`src/rtl/cdb_arbiter_if.sv`:
```
// Result/broadcast bus between the functional units and the CDB arbiter.
interface cdb_arbiter_if #(
  parameter int unsigned N_SRC  = 5,
  parameter int unsigned CDB_W  = 3,
  parameter int unsigned TAG_W  = 6,
  parameter int unsigned DATA_W = 32
);
  localparam int unsigned SRC_W = (N_SRC > 1) ? $clog2(N_SRC) : 1;

  logic                      flush;
  logic                      cdb_hold;
  logic [N_SRC-1:0]          src_valid;
  logic [N_SRC*TAG_W-1:0]    src_tag;
  logic [N_SRC*DATA_W-1:0]   src_data;
  logic                      fu_stall;
  logic [CDB_W-1:0]          cdb_valid;
  logic [CDB_W*TAG_W-1:0]    cdb_tag;
  logic [CDB_W*DATA_W-1:0]   cdb_data;
  logic [CDB_W*SRC_W-1:0]    cdb_src;
  logic                      overflow_err;

  // Producer side: FUs plus pipeline control.
  modport master (
    output flush, cdb_hold, src_valid, src_tag, src_data,
    input  fu_stall, cdb_valid, cdb_tag, cdb_data, cdb_src, overflow_err
  );

  // Consumer side: the arbiter.
  modport slave (
    input  flush, cdb_hold, src_valid, src_tag, src_data,
    output fu_stall, cdb_valid, cdb_tag, cdb_data, cdb_src, overflow_err
  );
endinterface

```
`src/rtl/cdb_arbiter.sv`:
```
// Common data bus arbiter: per-source result FIFOs, round-robin grant of up
// to CDB_W heads per cycle onto a registered broadcast bus, global FU stall.
// Optional macro CDB_BYPASS_EN: an empty source with a valid input may win
// arbitration directly from its input (one-edge latency).
module cdb_arbiter #(
  parameter int unsigned N_SRC  = 5,
  parameter int unsigned CDB_W  = 3,
  parameter int unsigned DEPTH  = 2,
  parameter int unsigned TAG_W  = 6,
  parameter int unsigned DATA_W = 32
) (
  input  logic          clk,
  input  logic          rst,
  cdb_arbiter_if.slave  bus
);
  localparam int unsigned SRC_W  = (N_SRC > 1) ? $clog2(N_SRC) : 1;
  localparam int unsigned SUM_W  = SRC_W + 1;
  localparam int unsigned PTR_W  = $clog2(DEPTH);
  localparam int unsigned CNT_W  = $clog2(DEPTH + 1);
  localparam int unsigned SLOT_W = $clog2(CDB_W + 1);

`ifdef CDB_BYPASS_EN
  localparam bit BYPASS = 1'b1;
`else
  localparam bit BYPASS = 1'b0;
`endif

  typedef struct packed {
    logic [TAG_W-1:0]  tag;
    logic [DATA_W-1:0] data;
  } res_t;

  res_t             mem_q   [N_SRC][DEPTH];
  logic [PTR_W-1:0] rd_q    [N_SRC];
  logic [PTR_W-1:0] rd_d    [N_SRC];
  logic [PTR_W-1:0] wr_q    [N_SRC];
  logic [PTR_W-1:0] wr_d    [N_SRC];
  logic [CNT_W-1:0] cnt_q   [N_SRC];
  logic [CNT_W-1:0] cnt_d   [N_SRC];
  logic [SRC_W-1:0] rr_q, rr_d;
  logic             stall_q, stall_d;
  logic             ovf_q, ovf_d;
  logic [CDB_W-1:0] vld_q, vld_d;
  res_t             slot_q  [CDB_W];
  res_t             slot_d  [CDB_W];
  logic [SRC_W-1:0] ssrc_q  [CDB_W];
  logic [SRC_W-1:0] ssrc_d  [CDB_W];

  res_t             in_res  [N_SRC];
  res_t             head    [N_SRC];
  logic [N_SRC-1:0] empty, cand, grant, pop, byp, push, full, wen;

  logic [CDB_W*TAG_W-1:0]  cdb_tag_c;
  logic [CDB_W*DATA_W-1:0] cdb_data_c;
  logic [CDB_W*SRC_W-1:0]  cdb_src_c;

  function automatic logic [PTR_W-1:0] ptr_inc(input logic [PTR_W-1:0] p);
    return (p == PTR_W'(DEPTH - 1)) ? '0 : p + PTR_W'(1);
  endfunction

  // Unpack inputs and select each source's arbitration head.
  always_comb begin
    empty = '0;
    cand  = '0;
    for (int i = 0; i < N_SRC; i++) begin
      in_res[i].tag  = bus.src_tag[i*TAG_W +: TAG_W];
      in_res[i].data = bus.src_data[i*DATA_W +: DATA_W];
      empty[i]       = (cnt_q[i] == '0);
      cand[i]        = !empty[i] || (BYPASS && bus.src_valid[i]);
      head[i]        = empty[i] ? in_res[i] : mem_q[i][rd_q[i]];
    end
  end

  // Round-robin scan from rr_q, packing grants into slots in scan order.
  always_comb begin
    logic [SUM_W-1:0]  sum;
    logic [SRC_W-1:0]  idx;
    logic [SLOT_W-1:0] n_gr;
    grant = '0;
    vld_d = '0;
    rr_d  = rr_q;
    n_gr  = '0;
    sum   = '0;
    idx   = '0;
    for (int k = 0; k < CDB_W; k++) begin
      slot_d[k] = '0;
      ssrc_d[k] = '0;
    end
    if (!bus.cdb_hold && !bus.flush) begin
      for (int j = 0; j < N_SRC; j++) begin
        sum = SUM_W'(rr_q) + SUM_W'(j);
        idx = (sum >= SUM_W'(N_SRC)) ? SRC_W'(sum - SUM_W'(N_SRC)) : SRC_W'(sum);
        if (cand[idx] && (n_gr < SLOT_W'(CDB_W))) begin
          grant[idx]   = 1'b1;
          vld_d[n_gr]  = 1'b1;
          slot_d[n_gr] = head[idx];
          ssrc_d[n_gr] = idx;
          n_gr         = n_gr + SLOT_W'(1);
          rr_d         = (idx == SRC_W'(N_SRC - 1)) ? '0 : idx + SRC_W'(1);
        end
      end
    end
  end

  // FIFO pointer/count next state, overflow detection and stall computation.
  always_comb begin
    pop     = '0;
    byp     = '0;
    push    = '0;
    full    = '0;
    wen     = '0;
    ovf_d   = ovf_q;
    stall_d = 1'b0;
    for (int i = 0; i < N_SRC; i++) begin
      pop[i]  = grant[i] && !empty[i];
      byp[i]  = grant[i] && empty[i];
      push[i] = bus.src_valid[i] && !byp[i];
      full[i] = (cnt_q[i] == CNT_W'(DEPTH));
      wen[i]  = push[i] && (!full[i] || pop[i]) && !bus.flush;
      if (push[i] && full[i] && !pop[i] && !bus.flush) begin
        ovf_d = 1'b1;
      end
      if (bus.flush) begin
        rd_d[i]  = '0;
        wr_d[i]  = '0;
        cnt_d[i] = '0;
      end else begin
        rd_d[i]  = pop[i] ? ptr_inc(rd_q[i]) : rd_q[i];
        wr_d[i]  = wen[i] ? ptr_inc(wr_q[i]) : wr_q[i];
        cnt_d[i] = cnt_q[i] + CNT_W'(wen[i]) - CNT_W'(pop[i]);
      end
      if (cnt_d[i] >= CNT_W'(DEPTH - 1)) begin
        stall_d = 1'b1;
      end
    end
  end

  // FIFO storage; contents are don't-care until written.
  always_ff @(posedge clk) begin
    for (int i = 0; i < N_SRC; i++) begin
      if (wen[i]) begin
        mem_q[i][wr_q[i]] <= in_res[i];
      end
    end
  end

  // Control and broadcast registers.
  always_ff @(posedge clk or posedge rst) begin
    if (rst) begin
      for (int i = 0; i < N_SRC; i++) begin
        rd_q[i]  <= '0;
        wr_q[i]  <= '0;
        cnt_q[i] <= '0;
      end
      for (int k = 0; k < CDB_W; k++) begin
        slot_q[k] <= '0;
        ssrc_q[k] <= '0;
      end
      rr_q    <= '0;
      stall_q <= 1'b0;
      ovf_q   <= 1'b0;
      vld_q   <= '0;
    end else begin
      for (int i = 0; i < N_SRC; i++) begin
        rd_q[i]  <= rd_d[i];
        wr_q[i]  <= wr_d[i];
        cnt_q[i] <= cnt_d[i];
      end
      for (int k = 0; k < CDB_W; k++) begin
        slot_q[k] <= slot_d[k];
        ssrc_q[k] <= ssrc_d[k];
      end
      rr_q    <= rr_d;
      stall_q <= stall_d;
      ovf_q   <= ovf_d;
      vld_q   <= vld_d;
    end
  end

  // Flatten broadcast slots onto the bus.
  always_comb begin
    cdb_tag_c  = '0;
    cdb_data_c = '0;
    cdb_src_c  = '0;
    for (int k = 0; k < CDB_W; k++) begin
      cdb_tag_c[k*TAG_W +: TAG_W]    = slot_q[k].tag;
      cdb_data_c[k*DATA_W +: DATA_W] = slot_q[k].data;
      cdb_src_c[k*SRC_W +: SRC_W]    = ssrc_q[k];
    end
  end

  assign bus.fu_stall     = stall_q;
  assign bus.overflow_err = ovf_q;
  assign bus.cdb_valid    = vld_q;
  assign bus.cdb_tag      = cdb_tag_c;
  assign bus.cdb_data     = cdb_data_c;
  assign bus.cdb_src      = cdb_src_c;
endmodule

```
`src/flat_wrapper.sv`:
```
// flat-port wrapper written by rule: the top's interface ports become plain ports
module cdb_arbiter_flat 
#(
  parameter int unsigned N_SRC  = 5,
  parameter int unsigned CDB_W  = 3,
  parameter int unsigned DEPTH  = 2,
  parameter int unsigned TAG_W  = 6,
  parameter int unsigned DATA_W = 32
)
  (clk, rst, bus_flush, bus_cdb_hold, bus_src_valid, bus_src_tag, bus_src_data, bus_fu_stall, bus_cdb_valid, bus_cdb_tag, bus_cdb_data, bus_cdb_src, bus_overflow_err);
  cdb_arbiter_if #(.N_SRC(N_SRC), .CDB_W(CDB_W), .TAG_W(TAG_W), .DATA_W(DATA_W)) bus_i ();
  input  logic clk;
  input  logic rst;
  input wire logic [$bits(bus_i.flush)-1:0] bus_flush;
  input wire logic [$bits(bus_i.cdb_hold)-1:0] bus_cdb_hold;
  input wire logic [$bits(bus_i.src_valid)-1:0] bus_src_valid;
  input wire logic [$bits(bus_i.src_tag)-1:0] bus_src_tag;
  input wire logic [$bits(bus_i.src_data)-1:0] bus_src_data;
  output wire logic [$bits(bus_i.fu_stall)-1:0] bus_fu_stall;
  output wire logic [$bits(bus_i.cdb_valid)-1:0] bus_cdb_valid;
  output wire logic [$bits(bus_i.cdb_tag)-1:0] bus_cdb_tag;
  output wire logic [$bits(bus_i.cdb_data)-1:0] bus_cdb_data;
  output wire logic [$bits(bus_i.cdb_src)-1:0] bus_cdb_src;
  output wire logic [$bits(bus_i.overflow_err)-1:0] bus_overflow_err;
  assign bus_i.flush = bus_flush;
  assign bus_i.cdb_hold = bus_cdb_hold;
  assign bus_i.src_valid = bus_src_valid;
  assign bus_i.src_tag = bus_src_tag;
  assign bus_i.src_data = bus_src_data;
  assign bus_fu_stall = bus_i.fu_stall;
  assign bus_cdb_valid = bus_i.cdb_valid;
  assign bus_cdb_tag = bus_i.cdb_tag;
  assign bus_cdb_data = bus_i.cdb_data;
  assign bus_cdb_src = bus_i.cdb_src;
  assign bus_overflow_err = bus_i.overflow_err;
  cdb_arbiter #(.N_SRC(N_SRC), .CDB_W(CDB_W), .DEPTH(DEPTH), .TAG_W(TAG_W), .DATA_W(DATA_W)) u_core (.clk(clk), .rst(rst), .bus(bus_i));
endmodule
```
`config.mk`:
```
export PLATFORM = asap7
export DESIGN_NAME = cdb_arbiter_flat
export DESIGN_NICKNAME = d
export VERILOG_FILES = /design/src/rtl/cdb_arbiter_if.sv /design/src/rtl/cdb_arbiter.sv /design/src/flat_wrapper.sv
export SDC_FILE = /design/constraint.sdc
export NUM_CORES = 2
export LEC_CHECK = 0
export BUFFER_PORTS_ARGS = -buffer_cell BUFx3_ASAP7_75t_R
export CAP_MARGIN = 40
export CORE_ASPECT_RATIO = 1.25
export CORE_MARGIN = 1
export CORE_UTILIZATION = 40
export CORNER = WC
export DETAILED_ROUTE_END_ITERATION = 6
export GPL_ROUTABILITY_DRIVEN = 0
export PLACE_DENSITY = 0.63
export SYNTH_ARGS = -nofsm -noshare
export SYNTH_HDL_FRONTEND = slang
export SYNTH_SLANG_ARGS = --single-unit
```
`constraint.sdc`:
```
# times in ps, capacitances in fF
create_clock -name clk -period 2420 [get_ports clk]
set_input_delay 242 -clock clk [delete_from_list [all_inputs] [get_ports clk]]
set_output_delay 242 -clock clk [all_outputs]
set_load 5 [all_outputs]
```
==> qor.log <==
INFO  synth          synth_cells=4,587
INFO  sta            headroom_to_the_max_slew_limit=6.36%
INFO  clock_network  clock_sinks=531
INFO  clock_network  worstSkewPairLatency=164ps
INFO  synth          synth_top_flop_cell=DFFHQNx1_ASAP7_75t_R
INFO  route          drt-initial-drc-count=1,523
INFO  route          final_routed_wirelength_across_all_metal_layers=18,000um
INFO  synth          avgSynthCellArea=0.119um2
INFO  sta            worst_tran_pin_value=300ps
INFO  clock_network  cts_max_level=1
INFO  route          routed-via-count=46,500
INFO  sta            report.final.setup_viol=0
INFO  critical_path  worst_setup_path_start_kind=flip-flop
INFO  critical_path  critical_path.max_fanout=62
INFO  synth          count_of_unique_library_cells_instantiated_by_yosys=49
INFO  sta            finalMaxSlewViolations=0
INFO  critical_path  crit_path_end_kind=flip-flop
INFO  clock_network  path_clk_slew=28ps
INFO  critical_path  path_delay_family=compound AO/OA/AOI/OAI gates
INFO  global_routing largest_net_degree_at_the_start_of_global_routing=79
INFO  critical_path  critical_path_required=2560ps
INFO  clock_network  post_cts_repair_timing_setup_buffer_count=0
INFO  floorplanning  die_h=43.3um
INFO  synth          yosysSeqAreaShare=30.8%
INFO  sta            setup_tns=0ps
INFO  placement      place_worst_setup_slack=1131ps
INFO  synth          post_synth_instance_area=545um2
INFO  route          drt-vias-per-instance=9.05
INFO  clock_network  cts_root_buffer=BUFx8_ASAP7_75t_R
INFO  power          leakagePower=6290nW
INFO  final_layout   finish.cell_count_without_fillers=5,138
INFO  sta            max_freq=729MHz
INFO  floorplanning  placement_rows=152
INFO  sta            hold_viol=0
INFO  clock_network  max-clock-path-buffers=3
INFO  floorplanning  design.die.area=0.00152mm2
INFO  synth          synth_async_sr_flop_share=28.4%
INFO  final_layout   final_layout_size_suffix_gt1_share=32.2%
INFO  final_layout   utilization=42.7%
INFO  critical_path  critical-path-slowest-cell=AND2x2_ASAP7_75t_R
INFO  sta            timing.final.crit_share=56.7%
INFO  final_layout   area_overhead_vs_synth=6.04%
INFO  flow_run       maxCapViolCount=0
INFO  placement      placed_cells_incl_taps=5,082
INFO  clock_network  tritoncts=built
INFO  final_layout   stdcell_area=578um2
INFO  clock_network  cts_resized=0
INFO  global_routing global_route_wire_length_before_repair=25,000um
INFO  sta            finalHoldWorstSlack=97.3ps
INFO  critical_path  path_buf_inv=4
INFO  critical_path  worst_path_largest_cell_delay=129ps
INFO  sta            period_needed=1371ps
INFO  sta            unrepaired_setup_endpoints_after_global_routing=false
INFO  placement      place_hpwl=13,100um
INFO  critical_path  crit_type=reg2reg
INFO  placement      postPlaceCellArea=565um2
INFO  clock_network  tritoncts.num_buffers=30
INFO  critical_path  worstPathCellList=BUFx5, INVx4, AO21x2, BUFx2, AO21x1, AO31x2, AND2x2, OA31x2, AND4x2, OA21x2, OA211x2, BUFx5, NOR2x1, AO21x1
INFO  synth          synth.ff_latch_count=531
INFO  floorplanning  ios=327
INFO  global_routing first_global_vias=38,000
INFO  route          antenna_left=0
INFO  global_routing globalRouteTotalUtil=13.6%
INFO  min_path       min_path_type=reg2reg
INFO  clock_network  ctsHoldBuffers=0
INFO  critical_path  critPathArrivalTime=1511ps
INFO  route          drtPass1Iterations=5
INFO  power          max-vdd-ir-drop=1.77mV
INFO  route          drc_errors=0
INFO  floorplanning  floorplan.initialDensity=40.3%
INFO  floorplanning  core_area=0.00135mm2
INFO  final_layout   nNetsFinal=4,932
INFO  floorplanning  die_x=35.0um
INFO  synth          synth.yosys.warnings=1
INFO  placement      io_buffer_count=326
INFO  power          overall_power_consumption=1.85mW
INFO  final_layout   diodes=0
INFO  sta            timing.final.ws_setup=1049ps
INFO  sta            timing.clock.skew=23.7ps
INFO  power          power.density_cell_area=3200mW/mm2
INFO  global_routing grt-ovfl-total=0
INFO  route          detail_route.wl_per_cell=3.50um
INFO  outcome        outcome=finished clean
==> sequential cells by signal, indices dropped and copies added (netlist names) <==
register,cells
u_core.bus.cdb_data,96
u_core.bus.cdb_src,9
u_core.bus.cdb_tag,18
u_core.bus.cdb_valid,3
u_core.bus.fu_stall,1
u_core.bus.overflow_err,1
u_core.cnt_q,10
u_core.mem_q,380
u_core.rd_q,5
u_core.rr_q,3
u_core.wr_q,5
==> placed cells by master, fill, tap and decap left out, types with 32 or more instances in the layout <==
master                   synthesis  routed
AO32x1_ASAP7_75t_R             132     132
AO221x1_ASAP7_75t_R            113     113
OR2x2_ASAP7_75t_R               40      40
AO21x1_ASAP7_75t_R             846     844
BUFx2_ASAP7_75t_R              397      41
AND2x2_ASAP7_75t_R             258     258
TIEHIx1_ASAP7_75t_R              1     151
INVx1_ASAP7_75t_R              289     285
AO22x1_ASAP7_75t_R              46      46
AO222x2_ASAP7_75t_R             52      52
OR3x1_ASAP7_75t_R               33      33
OA21x2_ASAP7_75t_R             306     306
NAND2x1_ASAP7_75t_R            578     578
AOI21x1_ASAP7_75t_R             55      55
DFFASRHQNx1_ASAP7_75t_R        151     151
OAI21x1_ASAP7_75t_R             32      32
BUFx3_ASAP7_75t_R               29     342
OA211x2_ASAP7_75t_R            323     323
NOR2x1_ASAP7_75t_R             342     342
AND3x1_ASAP7_75t_R              38      38
DFFHQNx1_ASAP7_75t_R           380     380
==> tightest hold or removal path: cells and delay by family (launching register included) <==
kind / cells / cell delay (ps)
AOI/OAI and AO/OA: 1 / 24
DFF: 1 / 80
and+or+nand+nor: 1 / 16
==> logic make-up (layout without fill, tap and decap cells) <==
kind of cell | Yosys count | in the layout | share of synthesized area [%]
flip-flops | 531 | 531 | 30.8
AO/OA/AOI/OAI | 1976 | 1976 | 38.6
adder cells (fa/ha/maj) | 18 | 18 | 0.433
XOR/XNOR | 6 | 6 | 0.182
other | 1 | 151 | 0.00802
AND/OR/NAND/NOR | 1320 | 1320 | 21.4
buffers and inverters | 735 | 755 | 8.61
==> routing by layer <==
layer / share of wire [%] / routed length [um] / vias up / track usage, %
M7: 0.0056 / 1 / - / 0.0110
M6: 0.083 / 15 / 2 / 0.0489
M5: 3.6 / 643 / 10 / 3.02
M4: 15 / 2690 / 385 / 5.64
M3: 45 / 8020 / 4341 / 25.6
M2: 37 / 6600 / 25400 / 32.2
M1: - / - / 16400 / -
==> layout make-up <==
class	instances	area [um2]
clock buffers	32	9.33
clock inverters	24	4.07
fillers	6927	776
inverters	291	12.9
multi-input cells	3320	330
flip-flops and latches	531	168
well taps	381	11.1
tie cells	151	6.60
repair buffers	408	35.9
==> path summary, 6_finish.rpt <==
path / startpoint / end / slack, ps / depth (start not counted)
hold / removal: u_core.mem_q[2][4] / u_core.mem_q[2][4] / 97 / 2
setup / recovery: u_core.rr_q[2] / u_core.mem_q[1][41] / 1049 / 14
hold reg to reg: u_core.mem_q[2][4] / u_core.mem_q[2][4] / 97 / 2
setup reg to reg: u_core.rr_q[2] / u_core.mem_q[1][41] / 1049 / 14
max in group asynchronous: rst / u_core.bus.cdb_data[41] / 2078 / 3
min in group asynchronous: rst / u_core.bus.cdb_tag[1] / 111 / 2
==> power by group <==
group	switching, mW	internal, mW	leakage, nW
sequential	0.0453	0.305	1490
clock	0.0801	0.0708	251
combinational	0.731	0.610	4550
==> synth_stat cells (all sizes together) (113+ instances only) <==
cell type / number / area [um2]
OA211: 323 / 37.7
AO32: 132 / 15.4
BUF: 444 / 34.2
AO21: 867 / 76.2
NAND2: 578 / 50.6
INV: 291 / 12.8
DFFASRHQN: 151 / 57.2
NOR2: 343 / 30.1
DFFHQN: 380 / 111
OA21: 306 / 31.2
AND2: 258 / 22.6
AO221: 113 / 16.5
(Power assumes the default switching activity.)
